### config.mk
export PLATFORM = ihp-sg13g2
export DESIGN_NAME = arbitro_rr4_flat
export DESIGN_NICKNAME = d
export VERILOG_FILES = /design/src/rtl/arbitro_rr4_if.sv /design/src/rtl/arbitro_rr4.sv /design/src/flat_wrapper.sv
export SDC_FILE = /design/constraint.sdc
export NUM_CORES = 1
export LEC_CHECK = 0
export BUFFER_PORTS_ARGS = -buffer_cell sg13g2_buf_1
export CORE_AREA = 25 25 88 91
export DETAILED_ROUTE_END_ITERATION = 6
export DIE_AREA = 0 0 113 116
export MAX_ROUTING_LAYER = Metal4
export PLACE_DENSITY = 0.61
export SYNTH_ARGS = -nofsm -noshare
export SYNTH_HDL_FRONTEND = slang
export SYNTH_SLANG_ARGS = --single-unit
### constraint.sdc
create_clock -name reloj -period 1.25 [get_ports reloj]
set_clock_uncertainty 0.1 [all_clocks]
set_input_delay 0.125 -clock reloj [delete_from_list [all_inputs] [get_ports reloj]]
set_output_delay 0.125 -clock reloj [all_outputs]
set_load 0.02 [all_outputs]
### src/rtl/arbitro_rr4_if.sv
// Request/grant bundle between four requesters and the round-robin arbiter.
// The master side drives requests and the release strobe; the slave side
// (the arbiter) returns the grant vector and its status flags.
interface arbitro_rr4_if;
    logic [3:0] solicitud;
    logic       fin;
    logic [3:0] concesion;
    logic [1:0] indice;
    logic       ocupado;
    logic       expulsion;

    modport master (
        output solicitud,
        output fin,
        input  concesion,
        input  indice,
        input  ocupado,
        input  expulsion
    );

    modport slave (
        input  solicitud,
        input  fin,
        output concesion,
        output indice,
        output ocupado,
        output expulsion
    );
endinterface

### src/rtl/arbitro_rr4.sv
// Four-way round-robin arbiter with an explicit release handshake, a
// one-cycle dead gap between owners and optional timeout preemption.
// All outputs come straight from registers through a 2-to-4 decode, so no
// input ever reaches the grant vector combinationally.
module arbitro_rr4 #(
    parameter int TIEMPO_MAX = 15,
    parameter int ANCHO_CONT = 4
) (
    input  logic          reloj,
    input  logic          reset,
    arbitro_rr4_if.slave  bus
);

    typedef enum logic [1:0] {
        LIBRE     = 2'b00,
        CONCEDIDO = 2'b01,
        PAUSA     = 2'b10
    } estado_t;

    // Hold-counter value seen during the last permitted grant cycle; the
    // counter is 0 in the first grant cycle, so matching TIEMPO_MAX-1 means
    // the owner has held the resource for exactly TIEMPO_MAX cycles.
    localparam logic [ANCHO_CONT-1:0] LIMITE =
        ANCHO_CONT'((TIEMPO_MAX == 0) ? 0 : TIEMPO_MAX - 1);
    localparam logic EXPULSION_ACTIVA = (TIEMPO_MAX != 0);

    estado_t               estado,    estado_sig;
    logic [1:0]            indice,    indice_sig;
    logic [ANCHO_CONT-1:0] contador,  contador_sig;
    logic                  expulsion, expulsion_sig;

    logic [3:0] mascara_dueno;
    logic [2:0] ganador;
    logic       libera_fin;
    logic       libera_baja;
    logic       libera_tiempo;
    logic       libera;

    // One-hot decode of a 2-bit index.
    function automatic logic [3:0] decodifica(input logic [1:0] idx);
        return 4'b0001 << idx;
    endfunction

    // Round-robin search: scan requests starting just after the last owner,
    // ascending with wrap. Bit 2 of the result flags that a winner exists,
    // bits 1:0 carry its index. The last owner is visited last, which gives
    // the released requester the lowest priority.
    function automatic logic [2:0] busca_ganador(input logic [3:0] sol,
                                                 input logic [1:0] ultimo);
        logic [2:0] res;
        logic [1:0] cand;
        res = 3'b000;
        for (int k = 1; k <= 4; k++) begin
            cand = ultimo + 2'(k);
            if (!res[2] && sol[cand]) begin
                res = {1'b1, cand};
            end
        end
        return res;
    endfunction

    // Saturating increment so a long-lived owner never wraps the counter
    // back into the preemption window.
    function automatic logic [ANCHO_CONT-1:0] incrementa_sat(
        input logic [ANCHO_CONT-1:0] valor);
        return (&valor) ? valor : valor + 1'b1;
    endfunction

    assign mascara_dueno = decodifica(indice);
    assign ganador       = busca_ganador(bus.solicitud, indice);

    // Release causes while granted: explicit Fin, owner withdrawing its
    // request, or timeout with at least one other requester waiting.
    assign libera_fin    = bus.fin;
    assign libera_baja   = ~|(bus.solicitud & mascara_dueno);
    assign libera_tiempo = EXPULSION_ACTIVA
                         && (contador == LIMITE)
                         && (|(bus.solicitud & ~mascara_dueno));
    assign libera        = libera_fin || libera_baja || libera_tiempo;

    // State register; reset parks the pointer at 3 so requester 0 is first.
    always_ff @(posedge reloj or posedge reset) begin
        if (reset) begin
            estado    <= LIBRE;
            indice    <= 2'b11;
            contador  <= '0;
            expulsion <= 1'b0;
        end else begin
            estado    <= estado_sig;
            indice    <= indice_sig;
            contador  <= contador_sig;
            expulsion <= expulsion_sig;
        end
    end

    // Next-state logic: arbitrate in LIBRE/PAUSA, hold or release in
    // CONCEDIDO. Expulsion is only raised for a pure timeout release.
    always_comb begin
        estado_sig    = estado;
        indice_sig    = indice;
        contador_sig  = contador;
        expulsion_sig = 1'b0;
        case (estado)
            LIBRE, PAUSA: begin
                if (ganador[2]) begin
                    indice_sig   = ganador[1:0];
                    contador_sig = '0;
                    estado_sig   = CONCEDIDO;
                end else begin
                    estado_sig   = LIBRE;
                end
            end
            CONCEDIDO: begin
                if (libera) begin
                    estado_sig    = PAUSA;
                    expulsion_sig = libera_tiempo && !libera_fin && !libera_baja;
                end else begin
                    contador_sig  = incrementa_sat(contador);
                end
            end
            default: begin
                estado_sig = LIBRE;
            end
        endcase
    end

    assign bus.ocupado   = (estado == CONCEDIDO);
    assign bus.concesion = bus.ocupado ? mascara_dueno : 4'b0000;
    assign bus.indice    = indice;
    assign bus.expulsion = expulsion;

endmodule

### src/flat_wrapper.sv
// flat-port wrapper written by rule: the top's interface ports become plain ports
module arbitro_rr4_flat 
#(
    parameter int TIEMPO_MAX = 15,
    parameter int ANCHO_CONT = 4
)
  (reloj, reset, bus_solicitud, bus_fin, bus_concesion, bus_indice, bus_ocupado, bus_expulsion);
  arbitro_rr4_if bus_i ();
  input  logic reloj;
  input  logic reset;
  input wire logic [$bits(bus_i.solicitud)-1:0] bus_solicitud;
  input wire logic [$bits(bus_i.fin)-1:0] bus_fin;
  output wire logic [$bits(bus_i.concesion)-1:0] bus_concesion;
  output wire logic [$bits(bus_i.indice)-1:0] bus_indice;
  output wire logic [$bits(bus_i.ocupado)-1:0] bus_ocupado;
  output wire logic [$bits(bus_i.expulsion)-1:0] bus_expulsion;
  assign bus_i.solicitud = bus_solicitud;
  assign bus_i.fin = bus_fin;
  assign bus_concesion = bus_i.concesion;
  assign bus_indice = bus_i.indice;
  assign bus_ocupado = bus_i.ocupado;
  assign bus_expulsion = bus_i.expulsion;
  arbitro_rr4 #(.TIEMPO_MAX(TIEMPO_MAX), .ANCHO_CONT(ANCHO_CONT)) u_core (.reloj(reloj), .reset(reset), .bus(bus_i));
endmodule
==> flow_summary_export.csv, run 1 <==
group,metric,value,unit
drt,drt_iter0_drc,38,
timing,drv_fanout,0,
clocking,clock_path_buffers,2,
drt,antenna_left,0,
timing,worst_slew_pin_slew,244,ps
floorplanning,die_h,116,microns
yosys,syn_avg_cell_area,14.8,sq um
power,power,1.23,mW
clocking,cts_max_level,1,
timing,rsz0062_at_grt,"false",
flow_run,cap_violations,0,
timing,finalSetupViolCount,0,
drt,num_vias,647,
finish,finalNetCount,118,
min_path,min_path_type,"in2async",
placement,placed_area,1360,sq um
power,ir_drop,0.00587,V
clocking,cts_inserted_buffers,3,
yosys,synthFlopType,"dfrbpq_1",
grt,grt_util_all_layers,0.0373,
finish,finalInstanceArea,1400,sq um
yosys,synth_seq_cells,9,
grt,grt-ovfl-total,0,
timing,period_needed,1190,ps
critical_path,crit_path_start_kind,"flop",
floorplanning,num_tap_cells,0,
yosys,netlist_area,1270,sq um
floorplanning,row_count,17,
drt,wl_metal2,1130,microns
yosys,synthTopCellsByArea,"dfrbpq_1, a21oi_1, nor2_1",
clocking,cts.clk_slew.worst_paths,60,ps
critical_path,crit_type,"reg2reg",
timing,post-route-period-util,0.949,
power,powerDensity,882,nW/um^2
drt,vias_per_cell,5.88,
drt,route.metal4.wl,23,microns
placement,port_buffers,14,
drt,dr_wl_metal3,1260,microns
finish,layout-drive-gt1-share,0.0818,
critical_path,cp-end-kind,"flop",
finish,diodes,0,
yosys,synth_nets,93,
placement,gp_congestion,0.645,
yosys,ys_types,27,
clocking,clock_latency,160,ps
yosys,synth_top_area_share,0.347,
timing,fin_tns_setup,0,ps
yosys,yosys.area.top_type,"dfrbpq_1",
floorplanning,core,4010,sq um
finish,nFillCells,274,
critical_path,slowest_delay,230,ps
clocking,clock_sinks,9,
timing,maxSlewViolCount,0,
finish,final_cell_mix,"buf_1, nor2_1, inv_1, a21oi_1, dfrbpq_1",
finish,area_delta_synth_final,9.86,%
grt,grt_pass1_wl,3920,microns
timing,finalHoldViolCount,0,
timing,slew_headroom,0.903,
critical_path,cp_max_fo,5,
critical_path,path_depth,5,
critical_path,crit_slowest_cell,"dfrbpq_2",
grt,antenna_found_initial,0,
placement,dp_hpwl,1950,microns
floorplanning,start_util,0.317,
floorplanning,die_area,13100,sq um
drt,routed_wl,2410,microns
clocking,cts_root_buf,"buf_2",
clocking,cts_tree,"built",
grt,grt_max_degree,9,
yosys,yosys_warnings,1,
critical_path,crit_family,"simple AND/OR/NAND/NOR gates",
drt,wl_per_cell,21.9,microns
placement,place_worst_setup_slack,43.5,ps
critical_path,path_buf_inv,0,
yosys,yosysSeqAreaShare,0.347,
critical_path,arrival,1140,ps
floorplanning,die_w,113,microns
grt,grt_pass1_vias,688,
floorplanning,ios,15,
run_status,outcome,"finished, final reports clean",
clocking,cts_hold_buffers,0,
drt,drc_errors,0,
timing,timing.fmax,843,MHz
critical_path,cp.required,1200,ps
drt,first_pass_iters,3,
critical_path,worstRegToRegCells,5,
timing,fin_ws,64.3,ps
critical_path,crit_chain,"mux2_1 > or4_1 > and4_2 > or3_1 > a21o_1",
finish,final_common_cell,"buf_1",
power,leakagePower,166,nW
yosys,synth_cells,86,
## synth_stat cells (all sizes together) (3+ instances only)
| library cell | number |
|---|---|
| a21oi | 9 |
| dfrbpq | 9 |
| nor3 | 6 |
| nor2 | 10 |
| or2 | 3 |
| inv | 10 |
| a221oi | 4 |
| and4 | 3 |
| o21ai | 5 |
| and2 | 3 |
| a21o | 3 |
| or3 | 4 |
| nand2 | 4 |
## path summary, 6_finish.rpt
| kind | startpoint | end | slack, ps |
|---|---|---|---|
| worst max-delay path | u_core.bus.indice[0]$_DFFE_PP1P_ | u_core.contador[3]$_DFFE_PP0P_ | 60 |
| worst min-delay path | reset | u_core.bus.indice[1]$_DFFE_PP1P_ | 60 |
| worst max register to register | u_core.bus.indice[0]$_DFFE_PP1P_ | u_core.contador[3]$_DFFE_PP0P_ | 60 |
| worst min register to register | u_core.estado[0]$_DFFE_PP0P_ | u_core.estado[0]$_DFFE_PP0P_ | 240 |
| max in group asynchronous | reset | u_core.contador[3]$_DFFE_PP0P_ | 680 |
| min in group reloj | bus_fin | u_core.estado[1]$_DFFE_PP0P_ | 120 |
## per-stage QoR
stage          hold WS, ps  instances   util
6_report              56.6        110  0.348
5_1_grt               50.8        110  0.348
4_1_cts               52.0        110  0.348
3_5_place_dp           226        106  0.339
3_3_place_gp           219        106  0.339
2_1_floorplan          167         86      -
## worst reg2reg max path, stage delays in order, from the launching register on
cell and delay [ps]:
dfrbpq_2 230, mux2_1 180, or4_1 190, and4_2 120, or3_1 150, a21o_1 110
## timing repair
action	in CTS	in global routing
endpoints found under the setup margin	0	7
endpoints found under the hold margin	0	0
setup buffers	0	0
resized for setup	0	1
## state kept, by name, indices dropped and copies added (netlist names)
name and count:
u_core.bus.indice 2, u_core.contador 4, u_core.bus.expulsion 1, u_core.estado 2
## report_power, final
part,total [mW],switching (mW),internal (mW)
combinational,0.542,0.317,0.226
clock,0.118,0.0679,0.0502
sequential,0.569,0.0625,0.507
total,1.23,0.447,0.783
## routing by layer
| layer | GRT usage | up-vias | part of all wire |
|---|---|---|---|
| Metal5 | - | - | 0 |
| Metal4 | 0 | 0 | 0.0095 |
| Metal1 | - | 364 | - |
| Metal3 | 0.0510 | 4 | 0.52 |
| Metal2 | 0.0573 | 279 | 0.47 |
## logic make-up after synthesis
kind of cell           share of synthesized area
AOI/OAI and AO/OA                          0.184
buffers and inverters                      0.100
DFF                                        0.347
muxes                                     0.0586
and+or+nand+nor                            0.310
## final cells by class
cell class | instances | area (sq um) | share of cell area
inverter | 10 | 58.1 | 0.0416
clock inverter | 1 | 5.44 | 0.00390
multi-input combinational | 65 | 702 | 0.503
sequential | 9 | 443 | 0.317
timing repair buffer | 22 | 160 | 0.114
clock buffer | 3 | 27.2 | 0.0195
Power figures use the tool's default switching activity.
==> inputs of run 2 (changes only) <==
Settings changed: PLACE_DENSITY 0.61 to default, PLACE_DENSITY_LB_ADDON from default to 0.1.
Clock period 1.25 ns to 1.55 ns, I/O delays scaled along.
==> run 2 against run 1 <==
  * Maximum frequency fell by 15%
  * Total power is 20% lower
  * Combinational power fell by 23%
  * Critical path type unchanged
==> flow_summary_export.csv, run 2 (synthesized netlist as in run 1, its figures left out) <==
group,metric,value,unit
run_status,outcome,"finished, final reports clean",
critical_path,crit_type,"reg2reg",
floorplanning,die_area,13100,sq um
critical_path,cp.required,1500,ps
clocking,cts_root_buf,"buf_2",
grt,grt-ovfl-total,0,
timing,post-route-period-util,0.895,
critical_path,crit_chain,"buf_1 > or2_1 > a21oi_1 > nor3_1 > o21ai_1 > mux2_1",
critical_path,crit_start,"u_core.bus.indice[0]$_DFFE_PP1P_",
grt,grt_pass1_wl,4150,microns
power,leakagePower,167,nW
power,power,0.981,mW
finish,final_cells,106,
drt,first_pass_iters,4,
clocking,cts_hold_buffers,0,
power,p_int,0.616,mW
min_path,min_path_type,"in2reg",
clocking,cts_inserted_buffers,3,
power,p_switching,0.364,mW
finish,top_regs,"u_core.contador x4, u_core.bus.indice x2, u_core.estado x2",
min_path,hp-start,"bus_fin",
timing,maxSlewViolCount,0,
timing,period_needed,1390,ps
floorplanning,row_count,17,
grt,antenna_found_initial,0,
drt,num_vias,645,
critical_path,slowest_delay,280,ps
drt,drc_errors,0,
clocking,clock_sinks,9,
critical_path,crit_family,"simple AND/OR/NAND/NOR gates",
floorplanning,num_tap_cells,0,
critical_path,rr_startpoint,"u_core.bus.indice[0]$_DFFE_PP1P_",
timing,finalHoldViolCount,0,
grt,grt_util_all_layers,0.0404,
finish,finalInstanceArea,1360,sq um
power,p_clk_frac,0.100,
clocking,clock_latency,160,ps
timing,slew_headroom,0.877,
critical_path,r2r-end,"u_core.bus.indice[0]$_DFFE_PP1P_",
flow_run,cap_violations,0,
clocking,cts_max_level,1,
clocking,cts_setup_buffers,0,
finish,diodes,0,
critical_path,cp-end-kind,"flop",
timing,rsz0062_at_grt,"false",
finish,area_delta_synth_final,7.43,%
drt,wl_per_cell,24.3,microns
floorplanning,die_h,116,microns
power,powerDensity,719,nW/um^2
drt,routed_wl,2580,microns
power,pwr-share-comb,0.427,
clocking,cts_tree,"built",
clocking,cts_resized,0,
clocking,cts.clk_slew.worst_paths,60,ps
placement,place_worst_setup_slack,161,ps
critical_path,rrSetupSlack,160,ps
finish,regMostFlops,"u_core.contador",
power,ir_drop,0.00267,V
finish,largest_reg_flops,4,
power,swShare,0.371,
finish,finalNetCount,114,
grt,grt_pass1_vias,646,
critical_path,crit_path_start_kind,"flop",
placement,placed_cells,102,
power,p_seq_frac,0.473,
timing,fin_hold_ws,139,ps
finish,final_cell_mix,"buf_1, nor2_1, inv_1, a21oi_1, dfrbpq_1",
floorplanning,die_w,113,microns
timing,fin_ws,162,ps
critical_path,path_buf_inv,1,
critical_path,cp_max_fo,8,
placement,port_buffers,14,
timing,fin_tns_setup,0,ps
min_path,whs_endpoint,"u_core.estado[1]$_DFFE_PP0P_",
critical_path,crit_slowest_cell,"dfrbpq_1",
timing,drv_fanout,0,
finish,final_common_cell,"buf_1",
drt,vias_per_cell,6.08,
critical_path,worstRegToRegCells,6,
placement,dp_hpwl,2070,microns
min_path,hold_path_depth,3,
finish,fin_util,0.340,
grt,grt_max_degree,9,
timing,timing.fmax,721,MHz
clocking,clock_path_buffers,2,
floorplanning,start_util,0.317,
floorplanning,ios,15,
placement,gp_congestion,0.591,
finish,layout-drive-gt1-share,0.0755,
timing,worst_slew_pin_slew,308,ps
placement,placed_area,1330,sq um
floorplanning,core,4010,sq um
drt,drt_iter0_drc,76,
drt,antenna_left,0,
timing,finalSetupViolCount,0,
critical_path,arrival,1340,ps
[run 2: changes by cell type in the layout (fill, tap and decap cells not counted), sizes merged]
cell | previous run | this run
buf | 25 | 21
[run 2: area by class of cell]
class	instances	area (sq um)
timing repair buffer	18	131
multi-input combinational	65	702
sequential	9	441
clock buffer	3	27.2
fill	278	2650
inverter	10	58.1
clock inverter	1	5.44
[run 2: worst min-delay path: stages]
cell and delay, ps:
buf_1 80, nor2_1 70, a21oi_1 70
[run 2: worst max-delay path by stage]
stage	to	slack, ps	cells past startpoint
floorplan	u_core.contador[3]$_DFFE_PP0P_	400	6
detailed placement	u_core.bus.indice[0]$_DFFE_PP1P_	160	6
global route	u_core.bus.indice[0]$_DFFE_PP1P_	9	6
CTS	u_core.bus.indice[0]$_DFFE_PP1P_	140	6
finish	u_core.bus.indice[0]$_DFFE_PP1P_	160	6
global placement	u_core.bus.indice[0]$_DFFE_PP1P_	160	6
[run 2: layer usage]
| layer | share of wire | routed length, microns | up-vias | GRT usage |
|---|---|---|---|---|
| Metal3 | 0.44 | 1130 | 12 | 0.0448 |
| Metal4 | 0.020 | 52 | 0 | 0 |
| Metal1 | - | - | 354 | - |
| Metal2 | 0.54 | 1390 | 279 | 0.0752 |
| Metal5 | 0 | 0 | - | - |
[run 2: power by group through the flow]
stage	registers, mW	clock network [mW]	logic, mW
after detailed placement	0.471	0	0.427
final	0.464	0.0985	0.418
after CTS	0.465	0.104	0.427
after global placement	0.473	0	0.427
after floorplan	0.448	0	0.391
after global routing	0.475	0.115	0.474
==> inputs of run 3 (changes only) <==
Settings changed: CORE_AREA 25 25 88 91 to default, CORE_MARGIN from default to 25, CORE_UTILIZATION from default to 25, DIE_AREA 0 0 113 116 to default.
==> run 3 against run 2 <==
  * Non-clock buffer count did not move
  * Combinational power is 2% higher
  * Final area up 1.2%
  * Critical path type unchanged
  * Routed wire length increased by 7.0%
  * Largest power group unchanged
  * Maximum frequency is 3.5% higher
  * Critical path depth decreased by 1
  * Largest cell class unchanged
  * Worst setup slack gained 46 ps
  * Via count rose by 3.1%
  * Core utilization down 5.3 points
  * Critical endpoint is now u_core.contador[3]$_DFFE_PP0P_
==> flow_summary_export.csv, run 3 (synthesized netlist as in run 1, its figures left out) <==
group,metric,value,unit
run_status,outcome,"finished, final reports clean",
clocking,cts_root_buf,"buf_4",
placement,place_worst_setup_slack,249,ps
timing,slew_headroom,0.883,
finish,diodes,0,
grt,grt_util_all_layers,0.0394,
grt,grt-ovfl-total,0,
clocking,cts_max_level,1,
clocking,clock_latency,180,ps
clocking,cts_setup_buffers,0,
grt,grt_pass1_wl,4450,microns
power,power,1.03,mW
timing,fin_ws,209,ps
floorplanning,row_count,18,
power,leakagePower,215,nW
clocking,cts_resized,0,
critical_path,cp.required,1510,ps
floorplanning,num_tap_cells,0,
flow_run,cap_violations,0,
critical_path,cp_max_fo,8,
min_path,hp-start,"bus_fin",
min_path,min_path_type,"in2reg",
critical_path,rr_startpoint,"u_core.bus.indice[0]$_DFFE_PP1P_",
finish,area_delta_synth_final,8.71,%
critical_path,crit_chain,"buf_1 > mux4_1 > a21oi_1 > or3_1 > a21o_1",
critical_path,worstRegToRegCells,5,
critical_path,crit_slowest_cell,"mux4_1",
clocking,clock_sinks,9,
finish,largest_reg_flops,4,
grt,antenna_found_initial,0,
floorplanning,core,4800,sq um
floorplanning,die_area,14700,sq um
floorplanning,start_util,0.265,
floorplanning,die_h,121,microns
clocking,cts_hold_buffers,0,
finish,regMostFlops,"u_core.contador",
drt,drc_errors,0,
min_path,hold_path_depth,3,
drt,wl_per_cell,26.0,microns
floorplanning,die_w,121,microns
clocking,cts.clk_slew.worst_paths,50,ps
min_path,whs_endpoint,"u_core.estado[1]$_DFFE_PP0P_",
timing,finalSetupViolCount,0,
timing,rsz0062_at_grt,"false",
critical_path,crit_type,"reg2reg",
finish,finalInstanceArea,1380,sq um
clocking,clock_path_buffers,2,
finish,layout-drive-gt1-share,0.0755,
timing,post-route-period-util,0.865,
clocking,cts_tree,"built",
grt,grt_max_degree,9,
finish,finalNetCount,114,
drt,num_vias,665,
critical_path,r2r-end,"u_core.contador[3]$_DFFE_PP0P_",
drt,routed_wl,2760,microns
timing,period_needed,1340,ps
clocking,cts_inserted_buffers,3,
timing,drv_fanout,0,
timing,fin_hold_ws,144,ps
grt,grt_pass1_vias,740,
timing,timing.fmax,746,MHz
placement,placed_cells,102,
drt,antenna_left,0,
timing,worst_slew_pin_slew,294,ps
placement,gp_congestion,0.637,
critical_path,crit_path_start_kind,"flop",
critical_path,arrival,1300,ps
timing,fin_tns_setup,0,ps
power,powerDensity,747,nW/um^2
finish,fin_util,0.288,
drt,drt_iter0_drc,30,
timing,finalHoldViolCount,0,
finish,top_regs,"u_core.contador x4, u_core.bus.indice x2, u_core.estado x2",
placement,placed_area,1330,sq um
finish,final_common_cell,"buf_1",
finish,final_cells,106,
placement,port_buffers,14,
drt,vias_per_cell,6.27,
timing,maxSlewViolCount,0,
critical_path,slowest_delay,320,ps
critical_path,path_buf_inv,1,
finish,final_cell_mix,"buf_1, nor2_1, inv_1, a21oi_1, dfrbpq_1",
critical_path,crit_family,"multiplexers",
floorplanning,ios,15,
critical_path,cp-end-kind,"flop",
power,ir_drop,0.00292,V
critical_path,rrSetupSlack,210,ps
placement,dp_hpwl,2180,microns
drt,first_pass_iters,4,
==> run 3: cell count changes in the layout (fill, tap and decap cells not counted) <==
cell,previous run,this run
buf_2,3,0
buf_4,0,3
==> run 3: layer usage <==
layer	part of all wire	GRT usage	up-vias	routed length [microns]
Metal1	-	-	358	-
Metal2	0.44	0.0579	303	1230
Metal3	0.55	0.0554	4	1530
Metal4	0.0018	0	0	5
Metal5	0	-	-	0
==> run 3: layout make-up <==
type | count | area (sq um)
multi-input combinational | 65 | 702
inverter | 10 | 58.1
sequential | 9 | 441
clock inverter | 1 | 5.44
clock buffer | 3 | 43.5
fill | 345 | 3420
timing repair buffer | 18 | 131
==> run 3: worst min-delay path, delay by kind of cell <==
kind,cells,cell delay [ps]
AOI/OAI and AO/OA,1,70
buffers and inverters,1,90
and+or+nand+nor,1,70
==> run 3: worst max-delay path by stage <==
stage | slack, ps | to | start | cells past startpoint
final | 210 | u_core.contador[3]$_DFFE_PP0P_ | u_core.bus.indice[0]$_DFFE_PP1P_ | 5
after global placement | 260 | u_core.bus.indice[0]$_DFFE_PP1P_ | bus_solicitud[1] | 6
after global routing | 90 | u_core.contador[3]$_DFFE_PP0P_ | u_core.bus.indice[0]$_DFFE_PP1P_ | 5
after CTS | 220 | u_core.contador[3]$_DFFE_PP0P_ | u_core.bus.indice[0]$_DFFE_PP1P_ | 5
after detailed placement | 250 | u_core.contador[3]$_DFFE_PP0P_ | u_core.bus.indice[0]$_DFFE_PP1P_ | 5
after floorplan | 400 | u_core.contador[3]$_DFFE_PP0P_ | u_core.bus.indice[1]$_DFFE_PP1P_ | 6
==> run 3: report_power, final <==
| group | internal [mW] | switching, mW |
|---|---|---|
| logic | 0.170 | 0.257 |
| registers | 0.408 | 0.0558 |
| clock network | 0.0732 | 0.0674 |
